--- src/rtl/sb_split_arbiter.sv ---
`default_nettype none
// ============================================================================
// Module   : sb_split_arbiter
// Purpose  : Round-robin SB bus arbiter with burst hold, locked transfers and
//            RETRY/SPLIT handling. Optional SPLIT masking: SB_ARB_SPLIT_EN.
// Revision : 1.0 - initial release
// ============================================================================
module sb_split_arbiter #(
    parameter int NUM_MASTERS = 2,
    parameter int MIDX_W      = 2
) (
    input  logic                   sb_clk,
    input  logic                   sb_resetn,
    input  logic [NUM_MASTERS-1:0] sb_busreq,
    input  logic [NUM_MASTERS-1:0] sb_lock,
    input  logic [1:0]             sb_trans,
    input  logic [2:0]             sb_burst,
    input  logic                   sb_ready,
    input  logic [1:0]             sb_resp,
    input  logic [NUM_MASTERS-1:0] sb_split,
    output logic [NUM_MASTERS-1:0] sb_grant,
    output logic [MIDX_W-1:0]      sb_master,
    output logic [MIDX_W-1:0]      sb_master_dp,
    output logic                   sb_mastlock,
    output logic [NUM_MASTERS-1:0] sb_split_mask
);

    localparam logic [1:0] c_TRANS_NONSEQ = 2'b10;
    localparam logic [1:0] c_TRANS_SEQ    = 2'b11;
    localparam logic [1:0] c_RESP_SPLIT   = 2'b11;

    typedef enum logic [1:0] {
        ST_ARB    = 2'd0,
        ST_BURST  = 2'd1,
        ST_LOCKED = 2'd2,
        ST_RESP2  = 2'd3
    } state_t;

    state_t                   r_state;
    state_t                   w_state_nxt;
    logic [2:0]               r_beat_cnt;
    logic [2:0]               w_beat_cnt_nxt;
    logic [NUM_MASTERS-1:0]   r_grant;
    logic [NUM_MASTERS-1:0]   w_grant_nxt;
    logic [MIDX_W-1:0]        r_master;
    logic [MIDX_W-1:0]        w_master_nxt;
    logic [MIDX_W-1:0]        r_master_dp;
    logic                     r_mastlock;
    logic                     w_next_lock;
    logic [NUM_MASTERS-1:0]   r_split_mask;
    logic [NUM_MASTERS-1:0]   w_split_mask_nxt;
    logic [NUM_MASTERS-1:0]   w_elig;
    logic                     w_owner_lock;
    logic                     w_rearb;
    logic                     w_trans_seq;
    logic                     w_burst_start;
    logic                     w_win_found;
    logic [MIDX_W-1:0]        w_win_idx;
    logic [MIDX_W:0]          w_dist;
    logic [MIDX_W:0]          w_best_dist;
    logic                     w_park_found;
    logic [MIDX_W-1:0]        w_park_idx;

    assign w_elig        = sb_busreq & ~r_split_mask;
    assign w_trans_seq   = (sb_trans == c_TRANS_SEQ);
    assign w_burst_start = (sb_trans == c_TRANS_NONSEQ) && (sb_burst != 3'd0);

    always_comb begin
        w_owner_lock = 1'b0;
        for (int i = 0; i < NUM_MASTERS; i++) begin
            if (r_master == MIDX_W'(i)) begin
                w_owner_lock = sb_lock[i];
            end
        end
    end

    // Distance from the owner in scan order is 1..NUM_MASTERS; the owner itself
    // maps to NUM_MASTERS so it is considered last.
    always_comb begin
        w_win_found = 1'b0;
        w_win_idx   = r_master;
        w_dist      = '0;
        w_best_dist = (MIDX_W+1)'(NUM_MASTERS + 1);
        for (int i = 0; i < NUM_MASTERS; i++) begin
            w_dist = ({1'b0, MIDX_W'(i)} + (MIDX_W+1)'(NUM_MASTERS)) - {1'b0, r_master};
            if (w_dist > (MIDX_W+1)'(NUM_MASTERS)) begin
                w_dist = w_dist - (MIDX_W+1)'(NUM_MASTERS);
            end
            if (w_elig[i] && (w_dist < w_best_dist)) begin
                w_best_dist = w_dist;
                w_win_idx   = MIDX_W'(i);
                w_win_found = 1'b1;
            end
        end
    end

    always_comb begin
        w_park_found = 1'b0;
        w_park_idx   = '0;
        for (int i = NUM_MASTERS - 1; i >= 0; i--) begin
            if (!r_split_mask[i]) begin
                w_park_found = 1'b1;
                w_park_idx   = MIDX_W'(i);
            end
        end
    end

    always_comb begin
        w_state_nxt    = r_state;
        w_beat_cnt_nxt = r_beat_cnt;
        w_rearb        = 1'b0;
        if (sb_ready) begin
            case (r_state)
                ST_ARB: begin
                    if (w_burst_start) begin
                        w_beat_cnt_nxt = sb_burst;
                    end
                    if (w_owner_lock) begin
                        w_state_nxt = ST_LOCKED;
                    end else if (w_burst_start) begin
                        w_state_nxt = ST_BURST;
                    end else begin
                        w_state_nxt = ST_ARB;
                        w_rearb     = 1'b1;
                    end
                end
                ST_BURST: begin
                    if (w_trans_seq) begin
                        w_beat_cnt_nxt = r_beat_cnt - 3'd1;
                        if (r_beat_cnt <= 3'd1) begin
                            w_beat_cnt_nxt = '0;
                            w_state_nxt    = ST_ARB;
                            w_rearb        = 1'b1;
                        end
                    end
                end
                ST_LOCKED: begin
                    if (w_burst_start) begin
                        w_beat_cnt_nxt = sb_burst;
                    end else if (w_trans_seq && (r_beat_cnt != 3'd0)) begin
                        w_beat_cnt_nxt = r_beat_cnt - 3'd1;
                    end
                    // Lock released: any remaining beats of the owner's burst still hold the bus.
                    if (!w_owner_lock) begin
                        if (w_beat_cnt_nxt != 3'd0) begin
                            w_state_nxt = ST_BURST;
                        end else begin
                            w_state_nxt = ST_ARB;
                            w_rearb     = 1'b1;
                        end
                    end
                end
                default: begin
                    w_beat_cnt_nxt = '0;
                    w_state_nxt    = ST_ARB;
                    w_rearb        = 1'b1;
                end
            endcase
        end else if (sb_resp[1]) begin
            w_state_nxt    = ST_RESP2;
            w_beat_cnt_nxt = '0;
        end
    end

    always_comb begin
        w_master_nxt = r_master;
        w_grant_nxt  = r_grant;
        if (w_rearb) begin
            if (w_win_found) begin
                w_master_nxt = w_win_idx;
            end else if (w_park_found) begin
                w_master_nxt = w_park_idx;
            end
            for (int i = 0; i < NUM_MASTERS; i++) begin
                w_grant_nxt[i] = (w_master_nxt == MIDX_W'(i)) && (w_win_found || w_park_found);
            end
        end
    end

    always_comb begin
        w_next_lock = 1'b0;
        for (int i = 0; i < NUM_MASTERS; i++) begin
            if (w_master_nxt == MIDX_W'(i)) begin
                w_next_lock = sb_lock[i] && (w_grant_nxt != '0);
            end
        end
    end

`ifdef SB_ARB_SPLIT_EN
    logic                   w_dp_locked;
    logic [NUM_MASTERS-1:0] w_split_set;

    // A locked data-phase owner is never parked; its SPLIT behaves as RETRY.
    always_comb begin
        w_dp_locked = 1'b0;
        w_split_set = '0;
        for (int i = 0; i < NUM_MASTERS; i++) begin
            if (r_master_dp == MIDX_W'(i)) begin
                w_dp_locked = sb_lock[i];
            end
        end
        if (!sb_ready && (sb_resp == c_RESP_SPLIT) && (r_state != ST_RESP2) && !w_dp_locked) begin
            for (int i = 0; i < NUM_MASTERS; i++) begin
                w_split_set[i] = (r_master_dp == MIDX_W'(i));
            end
        end
    end

    assign w_split_mask_nxt = (r_split_mask & ~sb_split) | w_split_set;
`else
    logic w_unused_split;

    assign w_unused_split   = ^{sb_split, sb_resp[0]};
    assign w_split_mask_nxt = '0;
`endif

    always_ff @(posedge sb_clk or negedge sb_resetn) begin
        if (!sb_resetn) begin
            r_state      <= ST_ARB;
            r_beat_cnt   <= '0;
            r_grant      <= NUM_MASTERS'(1);
            r_master     <= '0;
            r_master_dp  <= '0;
            r_mastlock   <= 1'b0;
            r_split_mask <= '0;
        end else begin
            r_state      <= w_state_nxt;
            r_beat_cnt   <= w_beat_cnt_nxt;
            r_split_mask <= w_split_mask_nxt;
            if (sb_ready) begin
                r_grant     <= w_grant_nxt;
                r_master    <= w_master_nxt;
                r_master_dp <= r_master;
                r_mastlock  <= w_next_lock;
            end
        end
    end

    assign sb_grant      = r_grant;
    assign sb_master     = r_master;
    assign sb_master_dp  = r_master_dp;
    assign sb_mastlock   = r_mastlock;
    assign sb_split_mask = r_split_mask;

endmodule
`default_nettype wire

--- config.mk ---
export PLATFORM = asap7
export DESIGN_NAME = sb_split_arbiter
export DESIGN_NICKNAME = d
export VERILOG_FILES = /design/src/rtl/sb_split_arbiter.sv
export SDC_FILE = /design/constraint.sdc
export NUM_CORES = 1
export LEC_CHECK = 0
export ABC_AREA = 1
export BUFFER_PORTS_ARGS = -buffer_cell BUFx3_ASAP7_75t_R
export CAP_MARGIN = 20
export CORE_UTILIZATION = 40
export CORNER = WC
export CTS_BUF_LIST = BUFx16f_ASAP7_75t_R
export CTS_CLUSTER_SIZE = 25
export DETAILED_ROUTE_END_ITERATION = 7
export REMOVE_ABC_BUFFERS = 1
export SLEW_MARGIN = 20
export SYNTH_ARGS = -nofsm -noshare
export SYNTH_HDL_FRONTEND = slang
export SYNTH_SLANG_ARGS = --single-unit
--- constraint.sdc ---
# times in ps, capacitances in fF
create_clock -name sb_clk -period 490 [get_ports sb_clk]
set_clock_uncertainty 5 [all_clocks]
set_input_delay 49 -clock sb_clk [delete_from_list [all_inputs] [get_ports sb_clk]]
set_output_delay 49 -clock sb_clk [all_outputs]
set_load 1 [all_outputs]
==> results.md, run 1 <==
- DP HPWL: 247 um
- Final setup fails: 0
- Overall routing resource usage: 5.45%
- Vias per cell: 5.32
- FF-to-FF End: sb_mastlock
- Drt wl/cell: 1.29 um
- Crit-path slowest cell: DFFASRHQNx1
- Crit Path Category: flip-flop to flip-flop
- Clock network fraction of design power: 25.9%
- Cells resized by post-CTS repair: 0
- Syn Area/Cell: 0.116 um2
- Slew Viols, Final: 0
- Port Buf Inserts: 19
- Worst slack, placed: 11.9 ps
- Crit-path cells: NAND2x1, OAI21x1, NAND2x2, NAND2x2, NAND3x1, OAI21x1, AOI21x1, NOR3x1, OAI21x1, NAND2x1, OAI21x1
- Residual DRC count: 0
- Period utilization: 94.3%
- Outcome: complete, no violations
- Placement Rows: 23
- Final hold violation count: 0
- Synth area leaders: DFFASRHQNx1, INVx1, AOI21x1
- Grt total ovfl: 0
- Fin crit period: 462 ps
- CP max stage delay: 117 ps
- Synth top area share: 28.7%
- Pwr Density: 8000 nW/um2
- Core footprint: 38.9 um2
- Post-route cell area: 20.6 um2
- Crit path max fanout: 5
- RD Place Congestion: 0.480
- CTS tree: built
- Non-Filler Instances: 220
- Cell count after synthesis: 137
- ANT nets after route: 0
- Share of cells above drive strength 1: 28.2%
- DP Area: 19.4 um2
- DRT iter0 DRCs: 19
- CTS Buffer Depth: 2
- Largest net degree at the start of global routing: 13
- Sw Ratio: 37.8%
- Drt first pass iters: 2
- Flops & latches, synth: 12
- Later-pin clock latency in the skew report: 48 ps
- Antenna cells: 0
- CTS buffer count: 3
- Peak VDD IR: 2390 uV
- CTS root buf: BUFx16f
- Min-delay worst type: primary input to async pin
- Worst-case reg-to-reg path depth: 11
- M2 wire length: 103 um
- Vias in the first global route: 1211
- Unrepaired setup endpoints after global routing: false
- Critical path arrival: 472 ps
- Nets: 192
- Routed wl M4: 24 um
- Die area: 68.7 um2
- Die height: 8.29 um
- P_leak: 211 nW
- Io pins: 25
- Reg-to-Reg Start: r_beat_cnt[0]
- Worst Tran Pin Value: 85.3 ps
- Starting Density: 40.7%
- CP dominant cell by count: OAI21x1
- Setup_tns: 0 ps
- Sequential power share: 23.6%
- Syn. warnings: 1
- Reg2Reg Setup Slack: 28 ps
- DP Cell Count: 215
- Yosys top cell by area: DFFASRHQNx1
- Sw power: 0.0000622 W
- CTS Sinks: 12
- Area Growth Syn to Fin: 29.8%
- Slew HR: 73.4%
- WL M3: 146 um
- Die span in x: 8.29 um
- Int Power: 0.000102 W
- Sequential element share of the synthesized area: 28.7%
- H-tree lvl count: 1
- CP Capture Type: flip-flop
- First-pass GRT wire length: 481 um
- Yosys cell types: 30
- Setup WS post-layout: 27.9 ps
- Max-cap violations: 0
- Mapped Area: 15.8 um2
- Critical Path Start Type: flip-flop
- Clock transition at path regs: 12 ps
- Highest clock rate: 2.16 GHz
- Via count: 1171
- Comb pwr share: 50.5%
- WP data required: 499 ps
- Final WL: 284 um
-- cell type report --
class                   instances  area [um2]
clock buffers                   3       0.962
fillers                       225        18.3
inverters                      32        1.44
multi-input cells              86        9.26
flip-flops and latches         12        4.55
well taps                      46        1.34
tie cells                      14       0.612
repair buffers                 27        2.39
-- critical path: cells and delay by family, from the launching register on --
| kind | cells | cell delay (ps) |
|---|---|---|
| AO/OA/AOI/OAI | 5 | 124 |
| flip-flops | 1 | 117 |
| AND/OR/NAND/NOR | 6 | 181 |
-- synthesized netlist by cell type --
| cell | count |
|---|---|
| OR3x1 | 2 |
| TIELOx1 | 1 |
| NOR3x1 | 3 |
| NAND2x2 | 3 |
| AO22x1 | 1 |
| AO21x1 | 10 |
| AND3x1 | 3 |
| AO32x1 | 1 |
| DFFASRHQNx1 | 12 |
| OAI21x1 | 9 |
| BUFx6f | 1 |
| BUFx2 | 2 |
| INVx1 | 29 |
| OAI22x1 | 2 |
| NOR2x2 | 1 |
| OA21x2 | 2 |
| BUFx4f | 1 |
| AOI21x1 | 10 |
| NAND2x1 | 11 |
| XOR2x2 | 1 |
| AOI221x1 | 1 |
| BUFx3 | 1 |
| OR3x2 | 1 |
| INVx2 | 3 |
| AND2x2 | 7 |
| NOR2x1 | 13 |
| AOI22x1 | 1 |
| NAND3x1 | 3 |
| OA211x2 | 1 |
| TIEHIx1 | 1 |
-- power by group through the flow --
stage / Clock [W] / Combinational (W) / Sequential [W]
6_report: 0.0000426 / 0.0000831 / 0.0000389
5_1_grt: 0.0000436 / 0.0000875 / 0.0000395
4_1_cts: 0.0000431 / 0.0000809 / 0.0000401
3_5_place_dp: 0 / 0.0000805 / 0.0000404
3_3_place_gp: 0 / 0.0000801 / 0.0000403
2_1_floorplan: 0 / 0.0000597 / 0.0000397
-- metal layers --
metal	up-vias	part of all wire (%)	GRT usage, %
M1	491	-	-
M3	46	51	11.9
M5	0	3.5	2.05
M7	-	0	0
M6	0	0	0
M4	15	8.5	1.95
M2	619	36	10.6
-- how the worst max path moves through the flow --
stage / from / end / slack [ps]
2_1_floorplan: r_beat_cnt[1] / sb_mastlock / 29
3_3_place_gp: r_beat_cnt[1] / sb_mastlock / 14
3_5_place_dp: r_beat_cnt[1] / sb_mastlock / 12
4_1_cts: r_beat_cnt[1] / sb_mastlock / 11
5_1_grt: r_beat_cnt[0] / sb_mastlock / 4
6_report: r_beat_cnt[0] / sb_mastlock / 28
-- metrics by stage --
stage          hold WS, ps   power, W  utilization (%)
6_report              19.0   0.000165             52.8
5_1_grt               20.5   0.000171             52.8
4_1_cts               19.6   0.000164             52.5
3_5_place_dp          47.9   0.000121             49.8
3_3_place_gp          47.2   0.000120             49.8
2_1_floorplan         1.16  0.0000994                -
-- cell families (layout without fill, tap and decap cells) --
group	Yosys count	count (layout)	synth area share, %
AO/OA/AOI/OAI	38	38	27.2
XOR/XNOR	1	1	1.01
flip-flops	12	12	28.7
buffers and inverters	37	62	12.2
other	2	14	0.552
AND/OR/NAND/NOR	47	47	30.3
-- registers in the layout, summed over array words and instances (netlist names) --
name / count
sb_master: 2
r_state: 2
sb_grant: 2
sb_master_dp: 2
sb_mastlock: 1
r_beat_cnt: 3
-- what timing repair did --
item,in CTS,in global routing
endpoints found under the hold margin,11,0
setup endpoints to repair,0,1
hold buffers,1,0
setup buffers,0,1
-- cell usage in the layout, fill, tap and decap left out, types with 6 or more instances in the layout --
cell type	instances
OAI21x1	9
DFFASRHQNx1	12
AND2x2	7
NAND2x1	11
AO21x1	10
TIEHIx1	12
NOR2x1	13
INVx1	29
BUFx3	19
AOI21x1	10
BUFx2	6
No activity file was read; power rests on OpenSTA's default activity.
==> run 2, diff against run 1 <==
--- a/config.mk
+++ b/config.mk
@@ -10,2 +10,3 @@
 export CAP_MARGIN = 20
+export CORE_ASPECT_RATIO = 0.6
 export CORE_UTILIZATION = 40
==> constraint.sdc (replaced) <==
# times in ps, capacitances in fF
create_clock -name sb_clk -period 490 [get_ports sb_clk]
set_clock_uncertainty 5 [all_clocks]
set_input_delay 98 -clock sb_clk [delete_from_list [all_inputs] [get_ports sb_clk]]
set_output_delay 98 -clock sb_clk [all_outputs]
set_load 1 [all_outputs]
==> results.md, run 2 (synthesis results as in run 1) <==
- Outcome: complete, no violations
- P_leak: 213 nW (+0.74%)
- Setup_tns: 0 ps (unchanged)
- Area Growth Syn to Fin: 28.5%
- Worst-case reg-to-reg path depth: 12 (+1)
- Fin crit period: 462 ps (-0.583 ps)
- Drt first pass iters: 3 (+1)
- Via count: 1219 (+4.1%)
- DP HPWL: 263 um (+6.8%)
- Final WL: 307 um (+8.1%)
- Fillers: 198 (-12%)
- Starting Density: 42.9% (+2.2 points)
- Final Power: 0.000167 W (+1.3%)
- Crit Path Category: flip-flop to flip-flop
- Clock network fraction of design power: 26.5% (+0.6 points)
- Sw power: 0.0000638 W (+2.7%)
- CTS buffer count: 3 (unchanged)
- Io pins: 25 (unchanged)
- WP data required: 501 ps (+2 ps)
- Vias per cell: 5.80 (+9.1%)
- Port Buf Inserts: 19 (unchanged)
- CTS tree: built
- Antenna cells: 0 (unchanged)
- Placement Rows: 17 (-26%)
- Die height: 6.87 um (-17%)
- Worst slack, placed: 7.18 ps (-4.69 ps)
- Period utilization: 94.2% (-0.12 points)
- Die span in x: 10.1 um (+22%)
- RD Place Congestion: 0.510 (+6.3%)
- Slew HR: 74.8% (+1.5 points)
- Slew Viols, Final: 0 (unchanged)
- CTS Sinks: 12 (unchanged)
- CP max stage delay: 114 ps (-3 ps)
- Int Power: 0.000103 W (+0.43%)
- Setup WS post-layout: 28.5 ps (+0.583 ps)
- Residual DRC count: 0 (unchanged)
- Sw Ratio: 38.3% (+0.52 points)
- Die area: 69.6 um2 (+1.2%)
- CP Capture Type: flip-flop
- Vias in the first global route: 1210 (-0.083%)
- Setup crit start: r_beat_cnt[0]
- Peak VDD IR: 2620 uV (+9.6%)
- Pwr Density: 8190 nW/um2 (+2.4%)
- Critical path arrival: 473 ps (about the same)
- Crit path max fanout: 5 (unchanged)
- Comb pwr share: 50.6% (about the same)
- Min-delay worst type: primary input to async pin
- CTS Buffer Depth: 2 (unchanged)
- Post-layout util: 55.1% (+2.2 points)
- Worst Tran Pin Value: 80.6 ps (-4.67 ps)
- CTS Hold Bufs: 0 (-1)
- Core footprint: 36.9 um2 (-5.1%)
- Cells resized by post-CTS repair: 0 (unchanged)
- Highest clock rate: 2.17 GHz (+0.13%)
- Nets: 193 (+0.52%)
- Crit-path cells: BUFx2, NOR2x1, AOI21x1, AOI21x1, INVx1, NOR2x1, AOI21x1, OAI21x1, AOI21x1, OAI21x1, NAND2x1, OAI21x1
- Clock transition at path regs: 12 ps (about the same)
- Critical Path Start Type: flip-flop
- CP dominant cell by count: AOI21x1
- Max reg flops: 3 (unchanged)
- Max-cap violations: 0 (unchanged)
- Reg-to-Reg Start: r_beat_cnt[0]
- Grt total ovfl: 0 (unchanged)
- Commonest non-fill, non-tap cells in the layout: INVx1, BUFx3, NOR2x1
- Commonest non-fill, non-tap cell in the layout: INVx1
- H-tree lvl count: 1 (unchanged)
- ANT nets after route: 0 (unchanged)
- Final setup fails: 0 (unchanged)
- Drt wl/cell: 1.46 um (+13%)
- Final hold violation count: 0 (unchanged)
- Later-pin clock latency in the skew report: 49 ps (about the same)
- Overall routing resource usage: 5.88% (+0.43 points)
- Share of cells above drive strength 1: 29.0% (+0.82 points)
- First-pass GRT wire length: 518 um (+7.7%)
- Largest net degree at the start of global routing: 13 (unchanged)
- Sequential power share: 22.9% (-0.7 points)
- Unrepaired setup endpoints after global routing: false
- DRT iter0 DRCs: 25 (+6)
- Crit-path slowest cell: DFFASRHQNx1
- Top reg by flops: r_beat_cnt
- CTS root buf: BUFx16f
[run 2: changes by cell type in the layout (fill, tap and decap cells not counted)]
cell	delta
BUFx2	+1
INVx2	+1
[run 2: routing by layer]
metal	wire (um)	GRT usage [%]	up-vias
M1	-	-	494
M2	134	14.2	652
M3	124	9.53	53
M4	27	2.38	20
M5	20	2.99	0
M6	0	0	0
M7	0	0	-
[run 2: timing repair]
item / in CTS / in global routing
setup buffers: 0 / 1
endpoints found under the setup margin: 0 / 1
hold endpoints to repair: 0 / 0
[run 2: critical path, delay by kind of cell (launching register included)]
kind,cells,cell delay [ps]
buffers and inverters,2,78
AOI/OAI and AO/OA,7,163
and+or+nand+nor,3,66
DFF,1,114
[run 2: worst paths after layout]
check / endpoint / slack, ps
max: sb_mastlock / 28
min: sb_master_dp[0] / 45
max reg2reg: sb_mastlock / 28
min reg2reg: sb_master_dp[1] / 81
max in group asynchronous: sb_grant[0] / 394
min in group sb_clk: sb_master_dp[1] / 81
[run 2: layout make-up]
| cell class | count | area, um2 | share of cell area, % |
|---|---|---|---|
| Tap cell | 34 | 0.991 | 4.87 |
| Inverter | 32 | 1.44 | 7.10 |
| Clock inverter | 1 | 0.0583 | 0.287 |
| Multi-Input combinational cell | 86 | 9.26 | 45.5 |
| Sequential cell | 12 | 4.55 | 22.4 |
| Clock buffer | 3 | 0.962 | 4.73 |
| Timing Repair Buffer | 28 | 2.46 | 12.1 |
| Tie cell | 14 | 0.612 | 3.01 |
[run 2: through the flow]
step | std cells | area [um2] | hold WS, ps
finish | 210 | 20.3 | 45.0
global route | 210 | 20.3 | 46.4
detailed placement | 205 | 19.2 | 82.6
CTS | 209 | 20.3 | 45.1
floorplan | 144 | 15.9 | 50.2
global placement | 205 | 19.2 | 79.6
[run 2: power groups by stage]
stage	clock network, W	registers, W	logic (W)
finish	0.0000442	0.0000381	0.0000843
global route	0.0000452	0.0000387	0.0000890
CTS	0.0000444	0.0000383	0.0000838
detailed placement	0	0.0000385	0.0000834
global placement	0	0.0000383	0.0000829
floorplan	0	0.0000397	0.0000597
==> run 3, diff against run 2 <==
PLACE_DENSITY = 0.68   (was not set)
==> results.md, run 3 (synthesis results as in run 1) <==
- Min-delay worst type: primary input to async pin
- Fillers: 178 (-10%)
- Starting Density: 42.9% (unchanged)
- First-pass GRT wire length: 500 um (-3.5%)
- Setup WS post-layout: 22.5 ps (-5.99 ps)
- CTS root buf: BUFx16f
- Commonest non-fill, non-tap cells in the layout: INVx1, BUFx3, NOR2x1
- Die area: 69.6 um2 (unchanged)
- Die span in x: 10.1 um (unchanged)
- Grt total ovfl: 0 (unchanged)
- Nets: 193 (unchanged)
- Drt wl/cell: 1.38 um (-5.7%)
- Sw Ratio: 37.8% (-0.54 points)
- CTS buffer count: 3 (unchanged)
- Period utilization: 95.4% (+1.2 points)
- Share of cells above drive strength 1: 28.6% (-0.41 points)
- H-tree lvl count: 1 (unchanged)
- CTS tree: built
- CTS Buffer Depth: 2 (unchanged)
- Critical path arrival: 478 ps (+5 ps)
- Setup_tns: 0 ps (unchanged)
- Highest clock rate: 2.14 GHz (-1.3%)
- Core footprint: 36.9 um2 (unchanged)
- CP Capture Type: flip-flop
- Area Growth Syn to Fin: 28.1%
- Clock network fraction of design power: 25.7% (-0.8 points)
- Crit Path Category: flip-flop to flip-flop
- Pwr Density: 8150 nW/um2 (-0.56%)
- CTS Hold Bufs: 0 (unchanged)
- DP HPWL: 254 um (-3.5%)
- Antenna cells: 0 (unchanged)
- Sw power: 0.0000624 W (-2.2%)
- Hold_ws: 45.2 ps (+0.247 ps)
- Comb pwr share: 51.1% (+0.5 points)
- Max reg flops: 3 (unchanged)
- Commonest non-fill, non-tap cell in the layout: INVx1
- Port Buf Inserts: 19 (unchanged)
- Final hold violation count: 0 (unchanged)
- Critical Path Start Type: flip-flop
- Placement Rows: 17 (unchanged)
- P_leak: 212 nW (about the same)
- Die height: 6.87 um (unchanged)
- Crit path max fanout: 5 (unchanged)
- Int Power: 0.000103 W (about the same)
- Setup Buffers After CTS: 0 (unchanged)
- Final setup fails: 0 (unchanged)
- Cells resized by post-CTS repair: 0 (unchanged)
- Vias in the first global route: 1170 (-3.3%)
- Via count: 1249 (+2.5%)
- RD Place Congestion: 0.512 (+0.43%)
- Final WL: 288 um (-6.2%)
- Clock transition at path regs: 11 ps (about the same)
- Residual DRC count: 0 (unchanged)
- Overall routing resource usage: 5.56% (-0.31 points)
- Worst Tran Pin Value: 89.3 ps (+8.72 ps)
- Io pins: 25 (unchanged)
- Max-cap violations: 0 (unchanged)
- Later-pin clock latency in the skew report: 48 ps (about the same)
- Largest net degree at the start of global routing: 13 (unchanged)
- Fin crit period: 468 ps (+5.99 ps)
- Top reg by flops: r_beat_cnt
- Sequential power share: 23.2% (+0.3 points)
- Drt first pass iters: 3 (unchanged)
- Unrepaired setup endpoints after global routing: false
- Slew HR: 72.1% (-2.7 points)
- DRT iter0 DRCs: 17 (-32%)
- Outcome: complete, no violations
- Slew Viols, Final: 0 (unchanged)
- Peak VDD IR: 2640 uV (+0.65%)
- CTS Sinks: 12 (unchanged)
- WP data required: 500 ps (about the same)
- Vias per cell: 5.98 (+3.0%)
- ANT nets after route: 0 (unchanged)
- Worst slack, placed: 7.18 ps (+0.00491 ps)
[run 3: final cells by class]
type	instances	area (um2)	area share [%]
Multi-Input combinational cell	86	9.26	45.7
Sequential cell	12	4.55	22.4
Timing Repair Buffer	28	2.46	12.1
Inverter	32	1.44	7.12
Tap cell	34	0.991	4.89
Clock buffer	3	0.962	4.74
Tie cell	14	0.612	3.02
[run 3: final timing paths]
path | startpoint | endpoint | slack (ps) | depth (start not counted)
max in group asynchronous | sb_resetn | sb_grant[0] | 395 | 1
worst max-delay path | r_beat_cnt[0] | sb_mastlock | 22 | 12
worst min-delay path | sb_resetn | sb_master_dp[1] | 45 | 1
worst min register to register | sb_master_dp[1] | sb_master_dp[1] | 81 | 1
worst max register to register | r_beat_cnt[0] | sb_mastlock | 22 | 12
min in group sb_clk | sb_master_dp[1] | sb_master_dp[1] | 81 | 1
[run 3: power groups by stage]
stage / Combinational, W / Clock, W / Sequential [W]
floorplan: 0.0000597 / 0 / 0.0000397
global placement: 0.0000838 / 0 / 0.0000384
detailed placement: 0.0000845 / 0 / 0.0000386
CTS: 0.0000849 / 0.0000427 / 0.0000384
global route: 0.0000891 / 0.0000434 / 0.0000390
finish: 0.0000845 / 0.0000424 / 0.0000383
[run 3: critical path, stage by stage, from the launching register on]
cell and delay [ps]:
DFFASRHQNx1 118, BUFx2 53, NOR2x1 21, AOI21x1 18, AOI21x1 29, INVx1 25
NOR2x1 27, AOI21x1 18, OAI21x1 22, AOI21x1 30, OAI21x1 28, NAND2x1 18
OAI21x1 18
[run 3: through the flow]
| stage | area, um2 | utilization, % | cells | total power (W) |
|---|---|---|---|---|
| after CTS | 20.3 | 54.9 | 209 | 0.000166 |
| final | 20.3 | 54.9 | 209 | 0.000165 |
| after global routing | 20.3 | 54.9 | 209 | 0.000172 |
| after floorplan | 15.9 | - | 144 | 0.0000994 |
| after detailed placement | 19.3 | 52.3 | 206 | 0.000123 |
| after global placement | 19.3 | 52.3 | 206 | 0.000122 |
[run 3: routing by layer]
| layer | track usage (%) | wire (um) |
|---|---|---|
| M2 | 13.7 | 124 |
| M6 | 0 | 0 |
| M5 | 1.83 | 15 |
| M4 | 2.49 | 27 |
| M3 | 9.40 | 121 |
| M7 | 0 | 0 |
